===== src/rtl/ram_pattern_loader.sv =====
// Fills DEPTH RAM words from BASE_ADDR through port B with a selected pattern, one word per clock; done DEPTH+1 cycles after start.
// No backpressure: start is ignored while busy. PATTERN_READBACK_EN adds a readback check (done at 2*DEPTH+2) with a sticky error flag.
module ram_pattern_loader #(
   parameter int ADDR_W    = 8,
   parameter int DEPTH     = 16,
   parameter int BASE_ADDR = 0
) (
   input  logic              clk,
   input  logic              rst_n,
   input  logic              start,
   input  logic [1:0]        mode,
   input  logic [7:0]        fill_value,
   input  logic [7:0]        rdata,
   output logic              we,
   output logic [ADDR_W-1:0] addr,
   output logic [7:0]        wdata,
   output logic              busy,
   output logic              done,
   output logic              error
);

   typedef enum logic [2:0] {IDLE, WRITE, VERIFY, CHECK, DONE} state_t;

   localparam logic [ADDR_W:0]   LAST = (ADDR_W+1)'(DEPTH - 1);
   localparam logic [ADDR_W-1:0] BASE = ADDR_W'(BASE_ADDR);

   state_t            state;
   logic [ADDR_W:0]   idx;
   logic [1:0]        mode_q;
   logic [7:0]        fill_q;

   function automatic logic [7:0] pattern(input logic [1:0] m, input logic [7:0] f,
                                          input logic [ADDR_W:0] i);
      logic [3:0] p;
      logic [7:0] res;
      p = 4'(i % 14);
      case (m)
         2'd0:    res = 8'h01 << i[2:0];
         2'd1:    res = 8'(i);
         2'd2:    res = (p < 4'd8) ? (8'h01 << p[2:0]) : (8'h01 << 3'(4'd14 - p));
         default: res = f;
      endcase
      return res;
   endfunction

   always_ff @(posedge clk or negedge rst_n) begin
      if (!rst_n) begin
         state  <= IDLE;
         idx    <= '0;
         mode_q <= 2'd0;
         fill_q <= 8'h00;
         we     <= 1'b0;
         addr   <= '0;
         wdata  <= 8'h00;
         busy   <= 1'b0;
         done   <= 1'b0;
`ifdef PATTERN_READBACK_EN
         error  <= 1'b0;
`endif
      end else begin
         done <= 1'b0;
         case (state)
            IDLE: begin
               if (start) begin
                  mode_q <= mode;
                  fill_q <= fill_value;
                  idx    <= '0;
                  we     <= 1'b1;
                  addr   <= BASE;
                  wdata  <= pattern(mode, fill_value, '0);
                  busy   <= 1'b1;
                  state  <= WRITE;
`ifdef PATTERN_READBACK_EN
                  error  <= 1'b0;
`endif
               end
            end
            WRITE: begin
               if (idx == LAST) begin
                  we    <= 1'b0;
                  wdata <= 8'h00;
`ifdef PATTERN_READBACK_EN
                  idx   <= '0;
                  addr  <= BASE;
                  state <= VERIFY;
`else
                  busy  <= 1'b0;
                  done  <= 1'b1;
                  state <= DONE;
`endif
               end else begin
                  idx   <= idx + 1'b1;
                  addr  <= addr + 1'b1;
                  wdata <= pattern(mode_q, fill_q, idx + 1'b1);
               end
            end
`ifdef PATTERN_READBACK_EN
            // rdata seen here belongs to the address presented one cycle earlier
            VERIFY: begin
               if (idx != '0 && rdata != pattern(mode_q, fill_q, idx - 1'b1))
                  error <= 1'b1;
               if (idx == LAST) begin
                  state <= CHECK;
               end else begin
                  idx  <= idx + 1'b1;
                  addr <= addr + 1'b1;
               end
            end
            CHECK: begin
               if (rdata != pattern(mode_q, fill_q, idx))
                  error <= 1'b1;
               busy  <= 1'b0;
               done  <= 1'b1;
               state <= DONE;
            end
`endif
            DONE:    state <= IDLE;
            default: state <= IDLE;
         endcase
      end
   end

`ifndef PATTERN_READBACK_EN
   logic unused_rdata;
   assign unused_rdata = ^rdata;
   assign error = 1'b0;
`endif

endmodule


===== config.mk =====
export PLATFORM = ihp-sg13g2
export DESIGN_NAME = ram_pattern_loader
export DESIGN_NICKNAME = d
export VERILOG_FILES = /design/src/rtl/ram_pattern_loader.sv
export SDC_FILE = /design/constraint.sdc
export NUM_CORES = 1
export LEC_CHECK = 0
export BUFFER_PORTS_ARGS = -buffer_cell sg13g2_buf_4
export CORE_MARGIN = 20
export CORE_UTILIZATION = 43
export CTS_CLUSTER_SIZE = 7
export DETAILED_ROUTE_END_ITERATION = 6
export PLACE_DENSITY = 0.59
export SLEW_MARGIN = 20
export SYNTH_ARGS = -nofsm -noshare
export SYNTH_HDL_FRONTEND = slang
export SYNTH_SLANG_ARGS = --single-unit

===== constraint.sdc =====
create_clock -name clk -period 2.2 [get_ports clk]
set_input_delay 0.44 -clock clk [delete_from_list [all_inputs] [get_ports clk]]
set_output_delay 0.44 -clock clk [all_outputs]
set_load 0.01 [all_outputs]

; After elaboration in Yosys (flattened, before gate mapping)
; Index checks and enable logic that the tools add are counted.
[op_classes]
n_addsub = 3
n_mul = 0
div = 1
order_cmp = 1
eq_ne = 9
shift = 3
muxes = 20
n_bitwise = 0
reduce_logical = 10
[ops]
columns = cell, count
row1 = $pmux W8 S2, 3
row2 = $mux W8, 5
row3 = $mod A9 B4 Y32 const B, 1
row4 = $pmux W8 S3, 1
row5 = $shl A1 B3 Y8 const A, 3
row6 = $mux W9, 2
row7 = $pmux W9 S2, 1
row8 = $add A9 B1 Y9 const B, 1
row9 = $eq A9 B4 Y1 const B, 1
row10 = $add A8 B1 Y8 const B, 1
row11 = $mux W3, 2
row12 = $ne A2 B2 Y1 const B, 3
row13 = $pmux W3 S2, 1
row14 = $reduce_and A2 Y1, 3
row15 = $reduce_and A3 Y1, 2
row16 = $eq A2 B1 Y1 const B, 2
row17 = $eq A2 B2 Y1 const B, 2
row18 = $logic_not A2 Y1, 2
row19 = $lt A4 B4 Y1 const B, 1
row20 = $mux W1, 4
row21 = $eq A3 B1 Y1 const B, 1
row22 = $logic_not A3 Y1, 1
row23 = $sub A3 B3 Y3 const A, 1
row24 = $pmux W1 S2, 1
row25 = 2 further kinds, 2
[totals]
reg_bits = 40
latch_bits = 0
mem_bits_rw = 0
rom_bits = 0
inputBits = 21
out_inout_bits = 20
wordCells = 55
mem_count = 0

; Depth between registers and ports, before layout
; Gate-level depths: netlist of the first run.
[logic_depth]
word_depth = 8
depth_mapped = 15
depth_no_buf = 11

; Worst setup path before layout of the first run
; Ideal clock, no wire load.
[synth_timing]
path_kind = flip-flop to flip-flop
startpoint = reg idx[2]
endpoint = reg wdata[7]
setup_ns = 0.127
arrival_ns = 1.848
t_required_ns = 2.073
path_slack_ns = 0.224
path_stages_with_launch = 16
path_buffers = 4
synth_period_minus_slack_ns = 1.976
cell_sequence = dfrbpq_1 -> buf_8 -> and4_1 -> buf_4 -> buf_8 -> nand2_1 -> a221oi_1 -> o21ai_1 -> a22oi_1 -> and4_1 -> buf_4 -> a21oi_1 -> nor4_2 -> a221oi_1 -> or4_1 -> a22oi_1
[synth_between]
elab_chain_cells = 8
elab_cells_between_ends = 12
cone_classes = 2 x add/sub / 1 x div / 1 x order compare / 1 x eq/ne / 3 x shift / 4 x mux
[synth_lines]
columns = element, line
row1 = "start, declared", 28  ; logic [ADDR_W:0] idx;
row2 = "start signal, assigned", 92  ; idx <= idx + 1'b1;
row3 = $add A9 B1 Y9, 94  ; wdata <= pattern(mode_q, fill_q, idx + 1'b1);
row4 = $mod A9 B4 Y32, 36  ; p = 4'(i % 14);
row5 = $sub A3 B3 Y3, 40  ; 2'd2: res = (p < 4'd8) ? (8'h01 << p[2:0]) : (8'h01 << 3'(4'd14 - p));
row6 = $shl A1 B3 Y8, 40
row7 = $mux W8, 40
row8 = $pmux W8 S3, 37  ; case (m)
row9 = $mux W8 (*), 79  ; if (idx == LAST) begin
row10 = $pmux W8 S2 (*), 62  ; case (state)
row11 = "end signal, assigned", 70  ; wdata <= pattern(mode, fill_value, '0);
row12 = "end signal, assigned", 94
row13 = "end, declared", 16  ; output logic [7:0] wdata,
; Every way passes the cells marked *; elsewhere a longest branch is shown, timed or not.
; A chain may end at the register's enable or synchronous reset.

; Final worst setup path of the first run
[layout_timing]
startpoint = reg idx[0]
endpoint = reg wdata[7]
; The elaborated chain is that of the path after synthesis.

==> flow_summary.rst, run 1 <==
.. list-table::
   :header-rows: 1

   * - Metric
     - Value
   * - First-pass DRT Iterations
     - 5
   * - Site Rows
     - 31
   * - Pin count of the biggest net entering global routing
     - 9
   * - Area growth from synthesis to final layout
     - 18.0%
   * - Total Metal3 wirelength after detailed routing
     - 6.69 mm
   * - Startpoint of the worst setup timing path
     - idx[0]$_DFFE_PN0P_
   * - Final Routed Wirelength
     - 14.7 mm
   * - Worst slack at placement
     - -87.9 ps
   * - Cell count after synthesis
     - 465
   * - Critical path fanouts, max
     - 8
   * - VDD IR-drop max
     - 0.00606 V
   * - DRC violation total after the first TritonRoute iteration
     - 293
   * - Final RePlAce weighted congestion
     - 0.486
   * - Power share of the sequential group
     - 0.405
   * - Antenna Nets Post-Route
     - 0
   * - Top-area cell type share of the netlist area
     - 0.307
   * - Cell-by-cell listing of the critical path
     - and4_2, buf_8, o21ai_1, a221oi_1, o21ai_1, a22oi_1, and4_2, a21oi_2, nor4_2, a221oi_1, buf_2, or4_1, a22oi_1
   * - Latest clock arrival within the worst-skew pair
     - 220 ps
   * - Remaining max-slew budget at the tightest pin
     - 0.862
   * - Warnings from Yosys
     - 1
   * - Initial antenna violation count
     - 0
   * - Tap Cells
     - 0
   * - Transition time at the pin with the least slew margin
     - 346 ps
   * - Clock Skews
     - 3.42 ps
   * - Upper clock frequency limit
     - 0.456 GHz
   * - Number of max-fanout violations in the final report
     - 0
   * - Type of the most critical hold path
     - flop to flop
   * - Number of global-route vias before repair
     - 3,754
   * - Worst setup path class
     - flop to flop
   * - Max stage delay cell, worst path
     - sg13g2_and4_2
   * - Placed instance area
     - 7090 um^2
   * - Routed length per instance
     - 25.9 um
   * - Wire length on Metal2
     - 7.49 mm
   * - Setup Viol. Count Final
     - 0
   * - Crit path DAT
     - 2290 ps
   * - Power density cells
     - 478 nW/um^2
   * - Post-Route Setup TNS
     - 0 ps
   * - Internal reg-to-reg setup slack
     - 9 ps
   * - Initial Utilization
     - 0.443
   * - Part of the cycle the worst path needs
     - 0.996
   * - Total nets after synthesis
     - 486
   * - Clock tree from TritonCTS
     - done
   * - Number of design rule violations left after detail routing
     - 0
   * - H-tree depth
     - 3
   * - Count of state elements after synthesis
     - 39
   * - Depth of the worst register-to-register path
     - 13
   * - Fraction of final layout cells sized beyond drive strength 1
     - 0.149
   * - Vertical extent of the die
     - 160 um
   * - DR vias/cell
     - 6.70
   * - Clock share of power
     - 0.090
   * - Hold EP
     - wdata[7]$_DFFE_PN0P_
   * - Delay of the slowest cell on the worst path
     - 260 ps
   * - Commonest non-fill, non-tap cell in the layout
     - sg13g2_buf_1
   * - Origin of the worst min-delay path
     - wdata[7]$_DFFE_PN0P_
   * - Antenna Diode Count
     - 0
   * - Top Family by Delay on Critical Path
     - simple AND/OR/NAND/NOR gates
   * - Detailed Place HPWL
     - 11.7 mm
   * - Final design instance area without fill
     - 7350 um^2
   * - Setup ws final
     - 8.91 ps
   * - Worst slack on hold paths
     - 302 ps
   * - Overall Global Routing Usage
     - 0.0785
   * - Endpoint required time on the critical path
     - 2300 ps
   * - Library cell used as clock root buffer
     - sg13g2_buf_4
   * - Worst hold path cell count
     - 2
   * - Switching power share of the total
     - 0.367
   * - Most area-hungry cell type in the Yosys netlist
     - sg13g2_dfrbpq_1
   * - Global-route wire length before repair
     - 24.0 mm
   * - Worst flop-to-flop path endpoint
     - wdata[7]$_DFFE_PN0P_
   * - Chip width
     - 160 um
   * - Mapped Avg Cell Area
     - 13.4 um^2
   * - RSZ-0062 raised after global routing
     - true
   * - Leading cell types in the layout, fill and taps excluded
     - sg13g2_buf_1, sg13g2_o21ai_1, sg13g2_buf_4
   * - Final hold vios
     - 0
   * - Seq/Total Area, Yosys
     - 0.307
   * - Standard cell core area
     - 14,100 um^2
   * - Sort of element at the end of the critical path
     - flop
   * - Largest cells by area after synthesis
     - sg13g2_dfrbpq_1, sg13g2_o21ai_1, sg13g2_a221oi_1
   * - Via count of the routed design
     - 3,814
   * - Switching power
     - 1.29 mW
   * - Netlist Area Pre-Place
     - 6230 um^2
   * - Number of port buffers
     - 31
   * - Global-route congestion overflow total
     - 0
   * - Top-level I/O count
     - 41
   * - Unique cell type count in the Yosys netlist
     - 35
   * - # Max-Cap Violations
     - 0
   * - Type of origin of the critical path
     - flop
   * - Metal4 routed wirelength
     - 534 um
   * - Clock buffer depth
     - 2
   * - Combinational fraction of design power
     - 0.505
   * - Leakage component of the power
     - 453 nW
   * - R2r startpoint
     - idx[0]$_DFFE_PN0P_
   * - Final count of pins violating max slew
     - 0
   * - Combined buffer and inverter count along the critical path
     - 2
   * - Min Tclk post-route
     - 2190 ps
   * - Number of buffers inserted for hold repair after clock tree synthesis
     - 0
   * - Final layout net count
     - 591
   * - Reg clk slew, reported paths
     - 40 ps
   * - Number of CTS-inserted buffers
     - 9
   * - Overall die area
     - 25,700 um^2
   * - Count of clock tree sinks
     - 39
   * - Cell-internal power
     - 2.23 mW
   * - Run status
     - finished clean
## metal layers
metal   vias to the layer above  track usage  part of all wire
Metal5                        -            0            0.0012
Metal4                        4      0.00265             0.036
Metal3                      120        0.125              0.45
Metal2                     1769        0.194              0.51
Metal1                     1921            -                 -
## cell type report
class | instances | area, um^2
fillers | 857 | 6710
multi-input cells | 359 | 3770
flip-flops and latches | 39 | 1910
repair buffers | 140 | 1410
clock buffers | 9 | 131
inverters | 20 | 109
tie cells | 1 | 7.26
clock inverters | 1 | 5.44
## power groups by stage
stage / registers, mW / clock network [mW] / logic (mW)
after floorplan: 1.42 / 0 / 1.13
after global placement: 1.43 / 0 / 1.66
after detailed placement: 1.44 / 0 / 1.70
after CTS: 1.43 / 0.323 / 1.72
after global routing: 1.44 / 0.350 / 1.96
final: 1.43 / 0.316 / 1.78
## synth_stat cells
| cell | count |
|---|---|
| sg13g2_a21o_1 | 13 |
| sg13g2_or3_2 | 1 |
| sg13g2_nor4_1 | 9 |
| sg13g2_nor3_2 | 1 |
| sg13g2_and2_1 | 11 |
| sg13g2_a22oi_1 | 11 |
| sg13g2_xnor2_1 | 14 |
| sg13g2_nand2_1 | 37 |
| sg13g2_dfrbpq_1 | 39 |
| sg13g2_nor2_1 | 34 |
| sg13g2_nand2b_1 | 15 |
| sg13g2_and3_1 | 7 |
| sg13g2_nor3_1 | 19 |
| sg13g2_o21ai_1 | 57 |
| sg13g2_buf_16 | 1 |
| sg13g2_nand3b_1 | 7 |
| sg13g2_inv_1 | 20 |
| sg13g2_nand4_1 | 9 |
| sg13g2_a221oi_1 | 24 |
| sg13g2_nor2b_1 | 5 |
| sg13g2_xor2_1 | 2 |
| sg13g2_buf_1 | 27 |
| sg13g2_and4_1 | 5 |
| sg13g2_buf_2 | 11 |
| sg13g2_tielo | 1 |
| sg13g2_nand3_1 | 13 |
| sg13g2_a21oi_1 | 36 |
| sg13g2_buf_8 | 4 |
| sg13g2_nor4_2 | 2 |
| sg13g2_or4_1 | 2 |
| sg13g2_and3_2 | 2 |
| sg13g2_buf_4 | 3 |
| sg13g2_mux2_1 | 14 |
| sg13g2_or3_1 | 5 |
| sg13g2_or2_1 | 4 |
## worst max-delay path by stage
| stage | to | slack (ps) | depth (start not counted) |
|---|---|---|---|
| floorplan | wdata[7]$_DFFE_PN0P_ | 220 | 15 |
| global placement | wdata[5]$_DFFE_PN0P_ | 6 | 12 |
| detailed placement | wdata[5]$_DFFE_PN0P_ | -90 | 12 |
| CTS | wdata[7]$_DFFE_PN0P_ | 6 | 13 |
| global route | wdata[0]$_DFFE_PN0P_ | -120 | 13 |
| finish | wdata[7]$_DFFE_PN0P_ | 9 | 13 |
## stage by stage
stage	power [mW]	instances	utilization
CTS	3.47	563	0.516
global route	3.75	569	0.523
detailed placement	3.14	551	0.505
finish	3.52	569	0.523
global placement	3.09	551	0.505
floorplan	2.55	465	-
## flip-flops by register name, indices dropped and copies added (netlist names)
signal,flops
idx,9
addr,8
fill_q,8
wdata,8
mode_q,2
state,2
busy,1
done,1
## worst register-to-register path: cells and delay by family, from the launching register on
kind	cells	stage delay [ps]
and+or+nand+nor	4	870
AOI/OAI and AO/OA	7	790
buffers and inverters	2	240
DFF	1	190
## kinds of logic after synthesis
logic type,count (synthesis),share of synthesized area
multiplexers,14,0.0408
other,1,0.00116
buffers and inverters,66,0.0944
XOR/XNOR,16,0.0373
AND/OR/NAND/NOR,188,0.283
AO/OA/AOI/OAI,141,0.237
flip-flops,39,0.307
## what timing repair did
item / in CTS / in global routing
setup buffers: 2 / 6
setup endpoints to repair: 8 / 8
pin swaps: 1 / 22
gates resized for setup: 5 / 12
No activity file was read; power rests on OpenSTA's default activity.
==> run 2: changes to the inputs <==
--- a/config.mk
+++ b/config.mk
@@ -8,10 +8,10 @@
 export BUFFER_PORTS_ARGS = -buffer_cell sg13g2_buf_4
 export CORE_MARGIN = 20
 export CORE_UTILIZATION = 43
+export CTS_CLUSTER_DIAMETER = 40
 export CTS_CLUSTER_SIZE = 7
 export DETAILED_ROUTE_END_ITERATION = 6
 export PLACE_DENSITY = 0.59
-export SLEW_MARGIN = 20
 export SYNTH_ARGS = -nofsm -noshare
 export SYNTH_HDL_FRONTEND = slang
 export SYNTH_SLANG_ARGS = --single-unit
==> constraint.sdc (replaced) <==
create_clock -name clk -period 2.2 [get_ports clk]
set_input_delay 0.22 -clock clk [delete_from_list [all_inputs] [get_ports clk]]
set_output_delay 0.22 -clock clk [all_outputs]
set_load 0.01 [all_outputs]
==> run 2 against run 1 <==
Against the previous run: the flow now finishes with violations (setup timing); via count is 2.8% higher; critical path type unchanged; die area stayed put; flip-flop and latch count stayed put; sequential power hardly changed; clock skew hardly changed; setup slack worse by 11 ps; register-to-register slack hardly changed.
==> flow_summary.rst, run 2 (synthesized netlist as in run 1, its figures left out) <==
.. list-table::
   :header-rows: 1

   * - Metric
     - Value
   * - Run status
     - finished with violations
   * - Violations in the final reports
     - setup timing
   * - Transition time at the pin with the least slew margin
     - 390 ps
   * - Chip width
     - 160 um
   * - Final layout net count
     - 604
   * - Leading cell types in the layout, fill and taps excluded
     - sg13g2_buf_1, sg13g2_o21ai_1, sg13g2_buf_4
   * - Number of CTS-inserted buffers
     - 9
   * - Switching power share of the total
     - 0.362
   * - Global-route wire length before repair
     - 23.5 mm
   * - Site Rows
     - 31
   * - Power density cells
     - 474 nW/um^2
   * - Latest clock arrival within the worst-skew pair
     - 220 ps
   * - Area growth from synthesis to final layout
     - 20.1%
   * - Number of max-fanout violations in the final report
     - 0
   * - First-pass DRT Iterations
     - 4
   * - Count of clock tree sinks
     - 39
   * - Power share of the sequential group
     - 0.401
   * - Min Tclk post-route
     - 2200 ps
   * - Depth of the worst register-to-register path
     - 16
   * - Origin of the worst min-delay path
     - mode[1]
   * - Overall die area
     - 25,700 um^2
   * - Clock share of power
     - 0.086
   * - Detailed Place HPWL
     - 11.6 mm
   * - Initial antenna violation count
     - 0
   * - Count of fill cells added during filler insertion
     - 852
   * - Global-route congestion overflow total
     - 0
   * - Vertical extent of the die
     - 160 um
   * - Antenna Diode Count
     - 0
   * - Number of buffers inserted for hold repair after clock tree synthesis
     - 0
   * - Standard cell core area
     - 14,100 um^2
   * - Type of origin of the critical path
     - flop
   * - Antenna Nets Post-Route
     - 0
   * - Worst hold path cell count
     - 3
   * - Critical path fanouts, max
     - 7
   * - Number of global-route vias before repair
     - 3,766
   * - Number of design rule violations left after detail routing
     - 0
   * - Worst slack at placement
     - -28.4 ps
   * - Remaining max-slew budget at the tightest pin
     - 0.844
   * - Commonest non-fill, non-tap cell in the layout
     - sg13g2_buf_1
   * - Register bank with the most flops
     - idx
   * - Final count of pins violating max slew
     - 0
   * - R2r startpoint
     - idx[0]$_DFFE_PN0P_
   * - Multi-input combinational cell area
     - 3800 um^2
   * - # Max-Cap Violations
     - 0
   * - Crit path DAT
     - 2280 ps
   * - H-tree depth
     - 3
   * - Top-level I/O count
     - 41
   * - Post-Layout Cell Count
     - 582
   * - Type of the most critical hold path
     - primary input to flop
   * - Pin count of the biggest net entering global routing
     - 9
   * - Number of port buffers
     - 31
   * - Setup Viol. Count Final
     - 1
   * - DRC violation total after the first TritonRoute iteration
     - 293
   * - Final hold vios
     - 0
   * - Upper clock frequency limit
     - 0.454 GHz
   * - Hold EP
     - mode_q[1]$_DFFE_PN0P_
   * - Tap Cells
     - 0
   * - Worst flop-to-flop path endpoint
     - wdata[3]$_DFFE_PN0P_
   * - Initial Utilization
     - 0.443
   * - Cell-internal power
     - 2.26 mW
   * - Worst setup path class
     - flop to flop
   * - Combinational fraction of design power
     - 0.513
   * - Setup ws final
     - -2.24 ps
   * - Cell count after placement
     - 542
   * - Via count of the routed design
     - 3,919
   * - Clock buffer depth
     - 2
   * - Fraction of final layout cells sized beyond drive strength 1
     - 0.168
   * - Final RePlAce weighted congestion
     - 0.487
   * - VDD IR-drop max
     - 0.00671 V
   * - Overall Global Routing Usage
     - 0.0766
   * - Part of the cycle the worst path needs
     - 1.00
   * - Reg clk slew, reported paths
     - 40 ps
   * - DR vias/cell
     - 6.73
   * - Clock Skews
     - 3.22 ps
   * - RSZ-0062 raised after global routing
     - true
   * - Largest register FFs
     - 9
   * - Library cell used as clock root buffer
     - sg13g2_buf_4
   * - Leakage component of the power
     - 444 nW
   * - Clock tree from TritonCTS
     - done
   * - Final Routed Wirelength
     - 14.7 mm
   * - Sort of element at the end of the critical path
     - flop
   * - Sequential standard cell area
     - 1920 um^2
   * - Sum of internal, switching and leakage power
     - 3.55 mW
   * - Internal reg-to-reg setup slack
     - -2 ps
   * - Switching power
     - 1.28 mW
   * - Routed length per instance
     - 25.3 um
   * - Endpoint required time on the critical path
     - 2280 ps
run 2: changes by cell type in the layout (fill, tap and decap cells not counted), moves of 2 or more:
cell,delta
sg13g2_a21oi_1,-2
sg13g2_a21oi_2,+2
sg13g2_buf_1,+6
sg13g2_buf_2,+5
sg13g2_buf_4,+4
sg13g2_buf_8,-2
sg13g2_dfrbpq_1,-2
sg13g2_dfrbpq_2,+2
sg13g2_nor4_1,-2
sg13g2_nor4_2,+2
run 2: per-layer routing:
metal / track usage / vias to the layer above / routed length, um
Metal3: 0.125 / 158 / 6650
Metal5: 0 / - / 9
Metal4: 0.00265 / 2 / 863
Metal2: 0.186 / 1816 / 7200
Metal1: - / 1943 / -
run 2: layout make-up:
cell class | instances | share of cell area
multi-input combinational | 359 | 0.508
tie | 1 | 0.000970
clock buffer | 9 | 0.0175
timing repair buffer | 153 | 0.202
clock inverter | 1 | 0.000727
inverter | 20 | 0.0145
sequential | 39 | 0.256
run 2: per-stage QoR:
stage | setup TNS, ps | hold slack, ps | instance area (um^2) | utilization
after global routing | -1020 | 170 | 7480 | 0.532
after global placement | -9.56 | 294 | 6970 | 0.496
after detailed placement | -58.7 | 300 | 6970 | 0.496
final | -2.24 | 175 | 7480 | 0.532
after floorplan | 0 | 299 | 6230 | -
after CTS | 0 | 163 | 7150 | 0.508
run 2: how the worst max path moves through the flow:
stage / depth (start not counted) / startpoint / endpoint / slack [ps]
after floorplan: 15 / idx[2]$_DFFE_PN0P_ / wdata[7]$_DFFE_PN0P_ / 220
after global placement: 12 / idx[3]$_DFFE_PN0P_ / wdata[5]$_DFFE_PN0P_ / -10
after detailed placement: 12 / idx[5]$_DFFE_PN0P_ / wdata[5]$_DFFE_PN0P_ / -30
after CTS: 15 / idx[5]$_DFFE_PN0P_ / wdata[2]$_DFFE_PN0P_ / 0.07
after global routing: 16 / idx[1]$_DFFE_PN0P_ / wdata[3]$_DFFE_PN0P_ / -150
final: 16 / idx[0]$_DFFE_PN0P_ / wdata[3]$_DFFE_PN0P_ / -2
run 2: power by group through the flow:
stage | logic [mW] | clock network, mW | registers [mW]
6_report | 1.82 | 0.306 | 1.42
2_1_floorplan | 1.13 | 0 | 1.42
3_3_place_gp | 1.62 | 0 | 1.43
4_1_cts | 1.69 | 0.313 | 1.42
5_1_grt | 2.01 | 0.339 | 1.44
3_5_place_dp | 1.65 | 0 | 1.43
run 2: critical path, cell delays in order, from the launching register on:
cell and delay (ps):
sg13g2_dfrbpq_1 190, sg13g2_buf_2 110, sg13g2_nand4_1 90, sg13g2_buf_2 140, sg13g2_buf_4 110, sg13g2_mux2_1 130, sg13g2_a22oi_1 120, sg13g2_a221oi_1 160
sg13g2_nor3_2 150, sg13g2_buf_1 110, sg13g2_a21oi_1 70, sg13g2_o21ai_1 90, sg13g2_nand3b_1 130, sg13g2_buf_1 100, sg13g2_a221oi_1 160, sg13g2_nand2b_1 90
sg13g2_a221oi_1 120
run 2: timing repair:
action	CTS	global route
pin swaps	4	34
resized for setup	2	29
setup endpoints to repair	6	8
setup buffers	4	26
